The PDK used here is ASAP7 with modified .lib files: the timing, capacitance and power values were changed, while the .lef, .gds and wire RC files are unchanged. All results below are for the modified .lib, and differ from what the original PDK gives.

$ cat src/rtl/hidden_mem_sched.sv
// Read/write sequencer for one direction of the hidden-state memory: per timestep, sweeps h(t-1)
// over four read ports, then accepts h(t) words into the write port. Optional macro: HMEM_SCHED_OVERLAP_EN.
module hidden_mem_sched #(
    parameter int ADDR_WIDTH = 8,
    parameter int NUM_WORDS  = 50,
    parameter int NUM_STEPS  = 10,
    localparam int PW = ADDR_WIDTH - 1,
    localparam int SW = (NUM_STEPS > 1) ? $clog2(NUM_STEPS) : 1
) (
    input  logic          clk,
    input  logic          rst,
    input  logic          start,
    output logic          busy,
    output logic          rd_en_1,
    output logic          rd_en_2,
    output logic          rd_en_3,
    output logic          rd_en_4,
    output logic [PW-1:0] rd_ptr_1,
    output logic [PW-1:0] rd_ptr_2,
    output logic [PW-1:0] rd_ptr_3,
    output logic [PW-1:0] rd_ptr_4,
    output logic          rd_group_valid,
    output logic          rd_group_last,
    input  logic          wr_valid,
    output logic          wr_ready,
    output logic          wr_en,
    output logic [PW-1:0] wr_addr,
    output logic [SW-1:0] step_idx,
    output logic          step_done,
    output logic          seq_done
);

    typedef enum logic [1:0] {IDLE, READ, WRITE} state_t;

    localparam logic [ADDR_WIDTH-1:0] NW = ADDR_WIDTH'(NUM_WORDS);

    state_t                state_reg;
    logic [ADDR_WIDTH-1:0] base_reg;
    logic [ADDR_WIDTH-1:0] wr_ptr_reg;
    logic [SW-1:0]         step_idx_reg;
    logic                  group_valid_reg;
    logic                  group_last_reg;

    logic [ADDR_WIDTH-1:0] word [4];
    logic [3:0]            en_vec;
    logic [PW-1:0]         ptr_vec [4];
    logic                  last_group;
    logic                  final_write;

    // Per-port word index of the group being issued; disabled ports park their pointer at 0.
    generate
        for (genvar gi = 0; gi < 4; gi++) begin : g_port
            assign word[gi]    = base_reg + ADDR_WIDTH'(gi);
            assign en_vec[gi]  = (state_reg == READ) && (word[gi] < NW);
            assign ptr_vec[gi] = en_vec[gi] ? word[gi][PW-1:0] : '0;
        end
    endgenerate

    assign rd_en_1  = en_vec[0];
    assign rd_en_2  = en_vec[1];
    assign rd_en_3  = en_vec[2];
    assign rd_en_4  = en_vec[3];
    assign rd_ptr_1 = ptr_vec[0];
    assign rd_ptr_2 = ptr_vec[1];
    assign rd_ptr_3 = ptr_vec[2];
    assign rd_ptr_4 = ptr_vec[3];

    assign last_group = (state_reg == READ) && (base_reg + ADDR_WIDTH'(4) >= NW);

`ifdef HMEM_SCHED_OVERLAP_EN
    // Words below the group now being issued have already been read and may be overwritten.
    assign wr_ready = (state_reg == WRITE) || ((state_reg == READ) && (wr_ptr_reg < base_reg));
`else
    assign wr_ready = (state_reg == WRITE);
`endif

    assign wr_en          = wr_valid & wr_ready;
    assign wr_addr        = wr_ptr_reg[PW-1:0];
    assign final_write    = wr_en && (state_reg == WRITE) && (wr_ptr_reg == NW - 1'b1);
    assign step_done      = final_write;
    assign seq_done       = final_write && (step_idx_reg == SW'(NUM_STEPS - 1));
    assign step_idx       = step_idx_reg;
    assign busy           = (state_reg != IDLE);
    assign rd_group_valid = group_valid_reg;
    assign rd_group_last  = group_last_reg;

    always_ff @(posedge clk or posedge rst) begin
        if (rst) begin
            state_reg       <= IDLE;
            base_reg        <= '0;
            wr_ptr_reg      <= '0;
            step_idx_reg    <= '0;
            group_valid_reg <= 1'b0;
            group_last_reg  <= 1'b0;
        end else begin
            group_valid_reg <= en_vec[0];
            group_last_reg  <= last_group;
            if (wr_en) begin
                wr_ptr_reg <= wr_ptr_reg + 1'b1;
            end
            case (state_reg)
                IDLE: begin
                    if (start) begin
                        state_reg  <= READ;
                        base_reg   <= '0;
                        wr_ptr_reg <= '0;
                    end
                end
                READ: begin
                    base_reg <= base_reg + ADDR_WIDTH'(4);
                    if (last_group) begin
                        state_reg <= WRITE;
                    end
                end
                WRITE: begin
                    if (final_write) begin
                        state_reg    <= IDLE;
                        step_idx_reg <= (step_idx_reg == SW'(NUM_STEPS - 1)) ? '0 : step_idx_reg + 1'b1;
                    end
                end
                default: state_reg <= IDLE;
            endcase
        end
    end

endmodule

$ cat config.mk
export PLATFORM = asap7
export DESIGN_NAME = hidden_mem_sched
export DESIGN_NICKNAME = d
export VERILOG_FILES = /design/src/rtl/hidden_mem_sched.sv
export SDC_FILE = /design/constraint.sdc
export NUM_CORES = 1
export LEC_CHECK = 0
export BC_NLDM_LIB_FILES = /design/modified/asap7sc7p5t_AO_RVT_FF_nldm_211120.lib /design/modified/asap7sc7p5t_INVBUF_RVT_FF_nldm_220122.lib /design/modified/asap7sc7p5t_OA_RVT_FF_nldm_211120.lib /design/modified/asap7sc7p5t_SIMPLE_RVT_FF_nldm_211120.lib /design/modified/asap7sc7p5t_SEQ_RVT_FF_nldm_220123.lib
export BUFFER_PORTS_ARGS = -buffer_cell BUFx2_ASAP7_75t_R
export CORE_MARGIN = 1
export CORE_UTILIZATION = 47
export CORNER = BC
export DETAILED_ROUTE_END_ITERATION = 10
export PLACE_DENSITY_LB_ADDON = 0.12
export SETUP_SLACK_MARGIN = 20.0
export SYNTH_ARGS = -nofsm -noshare
export SYNTH_HDL_FRONTEND = slang
export SYNTH_SLANG_ARGS = --single-unit
export TNS_END_PERCENT = 50
$ cat constraint.sdc
# times in ps, capacitances in fF
create_clock -name clk -period 330 [get_ports clk]
set_input_delay 16.5 -clock clk [delete_from_list [all_inputs] [get_ports clk]]
set_output_delay 16.5 -clock clk [all_outputs]
set_load 1 [all_outputs]
$ cat asap7_excerpts/config.mk
# From asap7/config.mk (excerpt)
# The design's config.mk overrides what is set with ?=.
export DONT_USE_CELLS          = *x1p*_ASAP7* *xp*_ASAP7*
export DONT_USE_CELLS          += SDF* ICG*
export IO_PLACER_H             ?= M4
export IO_PLACER_V             ?= M5
export PLACE_DENSITY ?= 0.60
export MIN_ROUTING_LAYER       ?= M2
export MIN_CLK_ROUTING_LAYER   ?= M4
export MAX_ROUTING_LAYER       ?= M7
$ cat asap7_excerpts/tech.lef
# From asap7/lef/asap7_tech_1x_201209.lef (excerpt)
LAYER M1
  TYPE ROUTING ;
  DIRECTION VERTICAL ;
  PITCH 0.036 ;
  WIDTH 0.018 ;
END M1
LAYER M2
  TYPE ROUTING ;
  DIRECTION HORIZONTAL ;
  WIDTH 0.018 ;
  PITCH 0.045 0.036 ;
END M2
LAYER M3
  TYPE ROUTING ;
  DIRECTION VERTICAL ;
  PITCH 0.036 ;
  WIDTH 0.018 ;
END M3
LAYER M4
  TYPE ROUTING ;
  DIRECTION HORIZONTAL ;
  PITCH 0.048 ;
  WIDTH 0.024 ;
END M4
LAYER M5
  TYPE ROUTING ;
  DIRECTION VERTICAL ;
  PITCH 0.048 ;
  WIDTH 0.024 ;
END M5
LAYER M6
  TYPE ROUTING ;
  DIRECTION HORIZONTAL ;
  PITCH 0.064 ;
  WIDTH 0.032 ;
END M6
LAYER M7
  TYPE ROUTING ;
  DIRECTION VERTICAL ;
  PITCH 0.064 ;
  WIDTH 0.032 ;
  TYPE ROUTING ;
  DIRECTION VERTICAL ;
END M7
# From asap7/lef/asap7sc7p5t_28_R_1x_220121a.lef (excerpt)
SITE asap7sc7p5t
  CLASS CORE ;
  SIZE 0.054 BY 0.270 ;
END asap7sc7p5t
$ cat asap7_excerpts/setRC.tcl
# From asap7/setRC.tcl (excerpt)
# kohm/um and fF/um, for estimates until the routed wires are extracted.
set_layer_rc -layer M2 -resistance 4.62311E-02 -capacitance 1.84542E-01
set_layer_rc -layer M3 -resistance 3.63251E-02 -capacitance 1.53955E-01
set_layer_rc -layer M4 -resistance 2.03083E-02 -capacitance 1.89434E-01
set_layer_rc -layer M5 -resistance 1.93005E-02 -capacitance 1.71593E-01
set_layer_rc -layer M6 -resistance 1.18619E-02 -capacitance 1.76146E-01
set_layer_rc -layer M7 -resistance 1.25311E-02 -capacitance 1.47030E-01
set_wire_rc -signal -resistance 3.23151E-02 -capacitance 1.73323E-01
set_wire_rc -clock -resistance 5.13971E-02 -capacitance 1.44549E-01
$ cat asap7_excerpts/modified/cells.lib
/* Modified .lib (not the original ASAP7 values) */
/* An excerpt, not the whole library; the values are the modified ones that the flow read. Cells:
   for some kinds of gate, the type with the most instances after synthesis. Some cells of the worst
   setup path after synthesis are included. Some of that path's arcs have their delay table, with
   only the index points near the path's slews and loads. Where several tables fit an arc's edges,
   the slowest sets its delay; tables that set no delay on this path are left out. The other tables
   are samples, cut to their first index points. All files have the units and conditions of the
   first. Everything else is left out. */
/* /design/modified/asap7sc7p5t_AO_RVT_FF_nldm_211120.lib (modified) */
library (asap7sc7p5t_AO_RVT_FF_nldm_211120) {
  delay_model : table_lookup;
  capacitive_load_unit (1,ff);
  leakage_power_unit : "1pW";
  time_unit : "1ps";
  voltage_unit : "1V";
  nom_voltage : 0.77;
  lu_table_template (delay_template_7x7_x1) {
    variable_1 : input_net_transition;
    variable_2 : total_output_net_capacitance;
  }
  cell (AO21x1_ASAP7_75t_R) {
    area : 0.08748;
    leakage_power () {
      value : 69.7128;
    }
    pin (Y) {
      direction : output;
      function : "(A1 * A2) + (B)";
      timing () {
        related_pin : "A1";
        timing_sense : positive_unate;
        timing_type : combinational;
        cell_rise (delay_template_7x7_x1) {
          index_1 ("5, 10, 20");
          index_2 ("0.72, 1.44, 2.88");
          values ( \
            "13.1669, 15.5959, 19.9466", \
            "14.1044, 16.5374, 20.8823", \
            "15.6567, 18.1341, 22.5253" \
          );
        }
      }
    }
    pin (A1) {
      direction : input;
      capacitance : 0.644808;
      rise_capacitance : 0.644808;
      fall_capacitance : 0.636061;
    }
    pin (A2) {
      direction : input;
      capacitance : 0.65954;
      rise_capacitance : 0.65954;
      fall_capacitance : 0.659361;
    }
    pin (B) {
      direction : input;
      capacitance : 0.659842;
      rise_capacitance : 0.651891;
      fall_capacitance : 0.659842;
    }
  }
}
/* /design/modified/asap7sc7p5t_INVBUF_RVT_FF_nldm_220122.lib (modified) */
library (asap7sc7p5t_INVBUF_RVT_FF_nldm_211120) {
  lu_table_template (delay_template_7x7_x1) {
    variable_1 : input_net_transition;
    variable_2 : total_output_net_capacitance;
  }
  power_lut_template (power_template_7x7_x1) {
    variable_1 : input_transition_time;
    variable_2 : total_output_net_capacitance;
  }
  cell (BUFx2_ASAP7_75t_R) {
    area : 0.0729;
    leakage_power () {
      value : 80.8901;
    }
    pin (Y) {
      direction : output;
      function : "A";
      internal_power () {
        related_pin : "A";
        rise_power (power_template_7x7_x1) {
          index_1 ("5, 10");
          index_2 ("1.44, 2.88");
          values ( \
            "0.245585, 0.256792", \
            "0.238234, 0.247992" \
          );
        }
      }
    }
    pin (A) {
      direction : input;
      capacitance : 0.611665;
      rise_capacitance : 0.611665;
      fall_capacitance : 0.611308;
    }
  }
  cell (BUFx6f_ASAP7_75t_R) {
    area : 0.1458;
    pin (Y) {
      direction : output;
      function : "A";
      timing () {
        related_pin : "A";
        timing_sense : positive_unate;
        timing_type : combinational;
        cell_rise (delay_template_7x7_x1) {
          index_1 ("10, 20, 40, 80");
          index_2 ("5.76, 11.52, 23.04");
          values ( \
            "27.1572, 32.6317, 42.7706", \
            "31.9602, 37.4584, 47.6588", \
            "38.5799, 44.2159, 54.4127", \
            "47.244, 53.0683, 63.281" \
          );
        }
        cell_fall (delay_template_7x7_x1) {
          index_1 ("10, 20, 40");
          index_2 ("2.88, 5.76, 11.52, 23.04");
          values ( \
            "25.1264, 28.1701, 33.3606, 42.4825", \
            "30.9083, 33.9992, 39.0946, 48.2115", \
            "39.2068, 42.4692, 47.8009, 57.1144" \
          );
        }
      }
    }
    pin (A) {
      direction : input;
      capacitance : 1.41315;
      rise_capacitance : 1.41315;
      fall_capacitance : 1.4094;
    }
  }
  cell (INVx1_ASAP7_75t_R) {
    area : 0.04374;
    leakage_power () {
      value : 30.3331;
    }
    pin (Y) {
      direction : output;
      function : "!A";
    }
    pin (A) {
      direction : input;
      capacitance : 0.765762;
      rise_capacitance : 0.765719;
      fall_capacitance : 0.765762;
    }
  }
  cell (INVx4_ASAP7_75t_R) {
    area : 0.08748;
    pin (Y) {
      direction : output;
      function : "!A";
      timing () {
        related_pin : "A";
        timing_sense : negative_unate;
        timing_type : combinational;
        cell_rise (delay_template_7x7_x1) {
          index_1 ("20, 40, 80");
          index_2 ("2.88, 5.76, 11.52");
          values ( \
            "11.6303, 15.7893, 22.2058", \
            "15.4126, 20.907, 29.5454", \
            "20.6576, 28.1614, 39.6258" \
          );
        }
      }
    }
    pin (A) {
      direction : input;
      capacitance : 2.9045;
      rise_capacitance : 2.9045;
      fall_capacitance : 2.90036;
    }
  }
  cell (INVx6_ASAP7_75t_R) {
    area : 0.11664;
    pin (Y) {
      direction : output;
      function : "!A";
      timing () {
        related_pin : "A";
        timing_sense : negative_unate;
        timing_type : combinational;
        cell_fall (delay_template_7x7_x1) {
          index_1 ("10, 20, 40");
          index_2 ("5.76, 11.52, 23.04");
          values ( \
            "9.12402, 12.6705, 19.0426", \
            "11.5446, 16.2437, 23.5257", \
            "14.4914, 20.7833, 30.3779" \
          );
        }
      }
    }
    pin (A) {
      direction : input;
      capacitance : 4.33051;
      rise_capacitance : 4.33051;
      fall_capacitance : 4.32796;
    }
  }
}
/* /design/modified/asap7sc7p5t_OA_RVT_FF_nldm_211120.lib (modified) */
library (asap7sc7p5t_OA_RVT_FF_nldm_211120) {
  lu_table_template (delay_template_7x7_x1) {
    variable_1 : input_net_transition;
    variable_2 : total_output_net_capacitance;
  }
  cell (OA211x2_ASAP7_75t_R) {
    area : 0.11664;
    leakage_power () {
      value : 112.067;
    }
    pin (Y) {
      direction : output;
      function : "(A1 * B * C) + (A2 * B * C)";
      timing () {
        related_pin : "A1";
        timing_sense : positive_unate;
        timing_type : combinational;
        cell_rise (delay_template_7x7_x1) {
          index_1 ("5, 10");
          index_2 ("1.44, 2.88");
          values ( \
            "32.1359, 36.9242", \
            "34.4926, 39.122" \
          );
        }
      }
    }
    pin (A1) {
      direction : input;
      capacitance : 0.535754;
      rise_capacitance : 0.531273;
      fall_capacitance : 0.535754;
    }
    pin (A2) {
      direction : input;
      capacitance : 0.564715;
      rise_capacitance : 0.564366;
      fall_capacitance : 0.564715;
    }
    pin (B) {
      direction : input;
      capacitance : 0.432647;
      rise_capacitance : 0.432647;
      fall_capacitance : 0.425988;
    }
    pin (C) {
      direction : input;
      capacitance : 0.442788;
      rise_capacitance : 0.442788;
      fall_capacitance : 0.434751;
    }
  }
}
/* /design/modified/asap7sc7p5t_SIMPLE_RVT_FF_nldm_211120.lib (modified) */
library (asap7sc7p5t_SIMPLE_RVT_FF_nldm_250407) {
  lu_table_template (delay_template_7x7) {
    variable_1 : input_net_transition;
    variable_2 : total_output_net_capacitance;
  }
  power_lut_template (power_template_7x7) {
    variable_1 : input_transition_time;
    variable_2 : total_output_net_capacitance;
  }
  cell (AND2x2_ASAP7_75t_R) {
    area : 0.08748;
    cell_leakage_power : 127.031;
    leakage_power () {
      value : 127.031;
    }
    pin (Y) {
      direction : output;
      function : "(A * B)";
      timing () {
        related_pin : "A";
        timing_sense : positive_unate;
        timing_type : combinational;
        cell_rise (delay_template_7x7) {
          index_1 ("5, 10");
          index_2 ("1.44, 2.88, 5.76");
          values ( \
            "26.974, 31.5928, 39.5602", \
            "28.7745, 33.3888, 41.3457" \
          );
        }
      }
      internal_power () {
        related_pin : "B";
        rise_power (power_template_7x7) {
          index_1 ("5, 10, 20");
          index_2 ("1.44, 2.88");
          values ( \
            "0.502402, 0.519179", \
            "0.494806, 0.50947", \
            "0.485245, 0.494316" \
          );
        }
      }
    }
    pin (A) {
      direction : input;
      capacitance : 0.63339;
      rise_capacitance : 0.63339;
      fall_capacitance : 0.620744;
    }
    pin (B) {
      direction : input;
      capacitance : 0.646252;
      rise_capacitance : 0.645276;
      fall_capacitance : 0.646252;
    }
  }
  cell (NAND2x1_ASAP7_75t_R) {
    area : 0.08748;
    cell_leakage_power : 85.4367;
    leakage_power () {
      value : 85.4367;
    }
    pin (Y) {
      direction : output;
      function : "(!A) + (!B)";
      timing () {
        related_pin : "A";
        timing_sense : negative_unate;
        timing_type : combinational;
        cell_rise (delay_template_7x7) {
          index_1 ("5, 10, 20");
          index_2 ("0.72, 1.44");
          values ( \
            "10.2365, 12.8795", \
            "12.4001, 15.0588", \
            "16.2285, 19.392" \
          );
        }
      }
    }
    pin (A) {
      direction : input;
      capacitance : 0.927923;
      rise_capacitance : 0.927923;
      fall_capacitance : 0.898967;
    }
    pin (B) {
      direction : input;
      capacitance : 0.929273;
      rise_capacitance : 0.927888;
      fall_capacitance : 0.929273;
    }
  }
  cell (NOR2x1_ASAP7_75t_R) {
    area : 0.08748;
    cell_leakage_power : 76.6077;
    leakage_power () {
      value : 76.6077;
    }
    pin (Y) {
      direction : output;
      function : "(!A * !B)";
      timing () {
        related_pin : "A";
        timing_sense : negative_unate;
        timing_type : combinational;
        cell_rise (delay_template_7x7) {
          index_1 ("5, 10");
          index_2 ("0.72, 1.44, 2.88");
          values ( \
            "7.96274, 10.1797, 14.5158", \
            "9.39302, 11.6807, 16.0385" \
          );
        }
      }
    }
    pin (A) {
      direction : input;
      capacitance : 0.871552;
      rise_capacitance : 0.8422;
      fall_capacitance : 0.871552;
    }
    pin (B) {
      direction : input;
      capacitance : 0.883352;
      rise_capacitance : 0.883352;
      fall_capacitance : 0.881784;
    }
  }
  cell (OR4x1_ASAP7_75t_R) {
    area : 0.10206;
    pin (Y) {
      direction : output;
      function : "(A) + (B) + (C) + (D)";
      timing () {
        related_pin : "A";
        timing_sense : positive_unate;
        timing_type : combinational;
        cell_fall (delay_template_7x7) {
          index_1 ("10, 20");
          index_2 ("0.72, 1.44");
          values ( \
            "33.2137, 37.4167", \
            "37.1625, 41.3452" \
          );
        }
      }
    }
    pin (A) {
      direction : input;
      capacitance : 0.676638;
      rise_capacitance : 0.676638;
      fall_capacitance : 0.675041;
    }
    pin (B) {
      direction : input;
      capacitance : 0.632054;
      rise_capacitance : 0.620208;
      fall_capacitance : 0.632054;
    }
    pin (C) {
      direction : input;
      capacitance : 0.630704;
      rise_capacitance : 0.617656;
      fall_capacitance : 0.630704;
    }
    pin (D) {
      direction : input;
      capacitance : 0.649356;
      rise_capacitance : 0.63517;
      fall_capacitance : 0.649356;
    }
  }
  cell (OR5x1_ASAP7_75t_R) {
    area : 0.11664;
    cell_leakage_power : 59.2918;
    leakage_power () {
      value : 59.2918;
    }
    pin (Y) {
      direction : output;
      function : "(A) + (B) + (C) + (D) + (E)";
    }
    pin (A) {
      direction : input;
      capacitance : 0.58436;
      rise_capacitance : 0.58436;
      fall_capacitance : 0.582399;
    }
    pin (B) {
      direction : input;
      capacitance : 0.538152;
      rise_capacitance : 0.526417;
      fall_capacitance : 0.538152;
    }
    pin (C) {
      direction : input;
      capacitance : 0.536088;
      rise_capacitance : 0.523783;
      fall_capacitance : 0.536088;
    }
    pin (D) {
      direction : input;
      capacitance : 0.536506;
      rise_capacitance : 0.523245;
      fall_capacitance : 0.536506;
    }
    pin (E) {
      direction : input;
      capacitance : 0.578498;
      rise_capacitance : 0.564393;
      fall_capacitance : 0.578498;
    }
  }
  cell (TIEHIx1_ASAP7_75t_R) {
    area : 0.04374;
    cell_leakage_power : 1.02052;
    leakage_power () {
      value : 1.02052;
    }
    pin (H) {
      direction : output;
      function : "1";
    }
  }
  cell (XNOR2x1_ASAP7_75t_R) {
    area : 0.17496;
    cell_leakage_power : 230.047;
    leakage_power () {
      value : 230.047;
    }
    pin (Y) {
      direction : output;
      function : "(A * B) + (!A * !B)";
      timing () {
        related_pin : "B";
        timing_sense : positive_unate;
        timing_type : combinational;
        when : "A";
        cell_rise (delay_template_7x7) {
          index_1 ("10, 20");
          index_2 ("0.72, 1.44, 2.88");
          values ( \
            "31.7148, 34.7133, 39.8274", \
            "35.2966, 38.3269, 43.4814" \
          );
        }
      }
    }
    pin (A) {
      direction : input;
      capacitance : 1.74847;
      rise_capacitance : 1.70204;
      fall_capacitance : 1.74847;
    }
    pin (B) {
      direction : input;
      capacitance : 1.76721;
      rise_capacitance : 1.75235;
      fall_capacitance : 1.76721;
    }
  }
}
/* /design/modified/asap7sc7p5t_SEQ_RVT_FF_nldm_220123.lib (modified) */
library (asap7sc7p5t_SEQ_RVT_FF_nldm_220123) {
  lu_table_template (delay_template_7x7) {
    variable_1 : input_net_transition;
    variable_2 : total_output_net_capacitance;
  }
  power_lut_template (passive_power_template_7x1) {
    variable_1 : input_transition_time;
  }
  cell (DFFASRHQNx1_ASAP7_75t_R) {
    area : 0.37908;
    leakage_power () {
      value : 186.858;
    }
    pin (QN) {
      direction : output;
      function : "IQN";
      timing () {
        related_pin : "CLK";
        timing_sense : non_unate;
        timing_type : rising_edge;
        cell_rise (delay_template_7x7) {
          index_1 ("5, 10");
          index_2 ("0.72, 1.44");
          values ( \
            "76.4739, 83.7849", \
            "79.6101, 86.9421" \
          );
        }
      }
    }
    pin (CLK) {
      direction : input;
      capacitance : 0.508184;
      rise_capacitance : 0.508184;
      fall_capacitance : 0.507988;
      internal_power () {
        when : "(!D * !RESETN * !SETN * !QN)";
        rise_power (passive_power_template_7x1) {
          index_1 ("5, 10");
          values ( \
            "0.217425, 0.214279" \
          );
        }
      }
    }
    pin (D) {
      direction : input;
      capacitance : 0.629663;
      rise_capacitance : 0.629663;
      fall_capacitance : 0.626716;
    }
    pin (RESETN) {
      direction : input;
      capacitance : 0.810938;
      rise_capacitance : 0.810938;
      fall_capacitance : 0.808306;
    }
    pin (SETN) {
      direction : input;
      capacitance : 1.1761;
      rise_capacitance : 1.17373;
      fall_capacitance : 1.1761;
    }
    ff (IQN,IQNN) {
      clear : "!SETN";
      clocked_on : "CLK";
      next_state : "!D";
      preset : "!RESETN";
    }
  }
}
Results with the modified .lib:
# Cells and area after synthesis, for the excerpt's cell types
# synth_cells_by_type
cell,n,area_um2
BUFx2,23,1.677
DFFASRHQNx1,22,8.340
INVx1,21,0.919
AND2x2,20,1.750
AO21x1,12,1.050
NOR2x1,7,0.612
NAND2x1,5,0.437
OR5x1,4,0.467
BUFx6f,3,0.437
OA211x2,3,0.350
XNOR2x1,2,0.350
OR4x1,2,0.204
INVx4,2,0.175
INVx6,1,0.117
TIEHIx1,1,0.044
types not in the excerpt (20),49,5.861
total,177,22.789

# Slew, load and delay along the worst setup path after synthesis
# No wires, ideal clock.
# synth_path_start
path_kind,register to register
launch_clock_arrival_ps,0.0
# synth_arcs
cell,pins,edge_in_out,input_transition_ps,load_fF,cell_delay_ps,out_arrival_ps
DFFASRHQNx1,CLK to QN,rise to rise,0.0,1.41,80.4,80.4
BUFx6f,A to Y,rise to rise,37.8,9.94,41.9,122.3
INVx6,A to Y,rise to fall,26.5,6.11,12.8,135.1
OR4x1,A to Y,fall to fall,15.6,1.41,39.5,174.6
BUFx6f,A to Y,fall to fall,20.9,6.68,35.2,209.7
OR3x2,C to Y,fall to fall,17.8,3.56,44.8,254.5
INVx4,A to Y,fall to rise,24.8,2.75,12.3,266.9
XNOR2x1,B to Y,rise to rise,14.5,0.63,32.9,299.8
# synth_capture
arrival_time_ps,299.8
required_ps,289.3
setup_slack_ps,-10.5

Results with the modified .lib:
==> run_results.csv <==
group,metric,value,unit
yosys,synth_area_per_cell,0.129,µm²
yosys,netlist_instances,177,
cells_and_area,layout-drive-gt1-share,50.9,%
place,dp_hpwl,367,µm
sta,fin_crit,409,ps
sta,max_freq,2.44,GHz
yosys,yosysWarnings,1,
floorplanning,fp.dieArea,80.3,µm²
cells_and_area,multi_input_area,12.5,µm²
floorplanning,start_util,48.8,%
clocking,path_clk_slew,50,ps
sta,fin_skew,5.54,ps
sta,fin_ws,-79.1,ps
place,gp_congestion,0.542,
grt,grt_overflow,0,
sta,relSlewSlack,39.6,%
worst_setup_path,ff2ff_setup_slack,-40,ps
clocking,cts_made_buffers,3,
worst_setup_path,critical_path_required,314,ps
sta,fin_crit_sh,124,%
clocking,htree_num_levels,1,
detailed_routing,vias_per_cell,5.84,
yosys,seq_area_frac_synth,36.6,%
clocking,insertion_delay,70,ps
pwr,swShare,43.3,%
clocking,clockBufferDepth,2,
detailed_routing,dr.pass1.iters,2,
detailed_routing,routedWlPerCell,1.56,µm
cells_and_area,fill_cells,255,
pwr,pwr-share-comb,80.0,%
clocking,cts_tree,"done",
sta,setup_viol,42,
clocking,clock-sinks,22,
floorplanning,die_w,8.96,µm
cells_and_area,area_growth,45.7,%
cells_and_area,finalNonFillerCells,317,
yosys,ys_seq_elements,22,
detailed_routing,totalWireLength,495,µm
yosys,synth_area,22.8,µm²
grt,grt_usage,7.43,%
floorplanning,fp-row-count,25,
sta,worst_pin_slew,193,ps
pwr,p_sw,0.000290,W
place,portBuffers,45,
sta,hold_viol_final,0,
worst_setup_path,critical_path_class,"flop to primary output",
worst_setup_path,worst_setup_path_end_kind,"primary output",
pwr,ir_worst_vdd,0.00409,V
floorplanning,io_pins,54,
detailed_routing,wl_m2,178,µm
detailed_routing,vias,1850,
clocking,cts-root-buf,"BUFx2",
detailed_routing,dr_wl_m4,47,µm
floorplanning,fp.dieH,8.96,µm
cells_and_area,diodes,0,
status,violations,"negative setup slack",
detailed_routing,wl_m3,240,µm
floorplanning,core_area,46.7,µm²
pwr,seq_power_share,13.6,%
job,maxCapViolCount,0,
grt,grt_max_degree,23,
pwr,p_clk_share,6.4,%
status,status,"finished, violations left",
sta,slew_violations,0,
cells_and_area,nets,273,
detailed_routing,drt_iter0_drc,26,
worst_hold_path,worst_hold_path_type,"input port to flop",
worst_setup_path,crit_path_start_kind,"flop",
grt,grt_pass1_wl,755,µm
cells_and_area,largest_register_ffs,8,
detailed_routing,antenna_left,0,
yosys,synth_cell_types,35,
cells_and_area,seq_area,8.34,µm²
worst_setup_path,cp_max_fo,3,
sta,rsz0062_at_grt,"true",
detailed_routing,drc,0,
worst_setup_path,cp_data_arrival_time,393,ps
pwr,p_per_area,20200,nW/µm²
place,dpl.cell_count,300,
pwr,p_leak,23.1,nW
pwr,cellInternalPower,0.000380,W
place,dp_slack,-14.6,ps
grt,grt_pass1_vias,1683,
## critical path: stages, from the launching register on
cell	delay, ps
DFFASRHQNx1	111
INVx1	24
AND4x1	57
AND5x2	62
AND3x2	40
BUFx3	28
## logic make-up (layout without fill, tap and decap cells)
logic type / Yosys count / after routing / share of synthesized area (%)
buf+inv: 50 / 111 / 14.6
other cells: 2 / 30 / 0.384
flops: 22 / 22 / 36.6
compound gates: 26 / 26 / 12.7
xor+xnor: 4 / 4 / 2.94
simple gates: 73 / 74 / 32.8
## placed cells by master, fill, tap and decap left out, drive strengths merged, types with 5 or more instances in the layout
cell type   n
NOR2        7
AO21       12
AND3       10
TIELO       8
NAND2       6
NOR3        6
OR3         5
TIEHI      22
AND2       20
DFFASRHQN  22
INV        24
BUF        87
## layer usage
metal	vias to the layer above	track usage, %	share of wire (%)
M3	112	14.0	48
M4	39	3.20	9.5
M6	0	0	0
M1	720	-	-
M2	979	16.5	36
M7	-	0	0
M5	0	2.75	5.5
## through the flow
step	area, µm²	TNS (ps)	hold WS (ps)	utilization [%]	total power, W
floorplan	24.1	-10.5	17.3	-	0.000338
global placement	29.1	-108	50.2	62.3	0.000470
detailed placement	29.1	-142	50.0	62.3	0.000472
CTS	32.1	-1856	2.54	68.8	0.000623
global route	33.2	-2388	3.94	71.2	0.000695
finish	33.2	-1917	5.74	71.2	0.000670
## worst paths after layout
kind,from,to,cells after the start
setup / recovery,wr_ptr_reg[5]$_DFF_PP0_,seq_done,5
hold / removal,start,base_reg[7]$_DFFE_PP0P_,5
setup reg to reg,state_reg[1]$_DFFE_PP0P_,wr_ptr_reg[3]$_DFF_PP0_,6
hold reg to reg,step_idx[1]$_DFFE_PP0P_,step_idx[1]$_DFFE_PP0P_,1
max in group asynchronous,rst,wr_ptr_reg[0]$_DFF_PP0_,4
min in group asynchronous,rst,step_idx[3]$_DFFE_PP0P_,4
## synthesized netlist by cell type (all sizes together)
master | instances | area (µm²)
AO22 | 1 | 0.131
OAI21 | 3 | 0.350
AO32 | 1 | 0.117
INV | 24 | 1.21
NAND3 | 1 | 0.160
OR5 | 4 | 0.467
TIELO | 1 | 0.0437
NAND2 | 6 | 0.583
BUF | 26 | 2.11
NOR3 | 5 | 0.802
AOI211 | 4 | 0.700
AO21 | 12 | 1.05
AND5 | 4 | 0.642
AND3 | 10 | 0.889
OR4 | 4 | 0.437
AND2 | 20 | 1.75
NOR2 | 7 | 0.612
TIEHI | 1 | 0.0437
XNOR2 | 4 | 0.671
OA21 | 2 | 0.204
DFFASRHQN | 22 | 8.34
AND4 | 3 | 0.321
OR2 | 4 | 0.350
OA211 | 3 | 0.350
OR3 | 5 | 0.452
## repair_timing
action                                  4_1_cts  5_1_grt
endpoints found under the setup margin       45       50
hold buffers                                  3        0
setup buffers                                 6        4
pin swaps                                    10       10
cloned                                        1        0
gates resized for setup                      46       17
endpoints found under the hold margin        27        0
## power groups by stage
stage               combinational (W)  sequential, W  clock [W]
floorplan                    0.000244      0.0000947          0
global placement             0.000377      0.0000934          0
detailed placement           0.000378      0.0000935          0
CTS                          0.000487      0.0000914  0.0000446
global route                 0.000556      0.0000929  0.0000465
finish                       0.000536      0.0000911  0.0000431
## area by class of cell
cell class / count / share of cell area [%]
multi-input cells: 104 / 37.6
flip-flops and latches: 22 / 25.1
tie cells: 30 / 3.95
repair buffers: 84 / 24.6
clock buffers: 3 / 0.659
inverters: 24 / 3.69
well taps: 50 / 4.39
(Power assumes the default switching activity.)
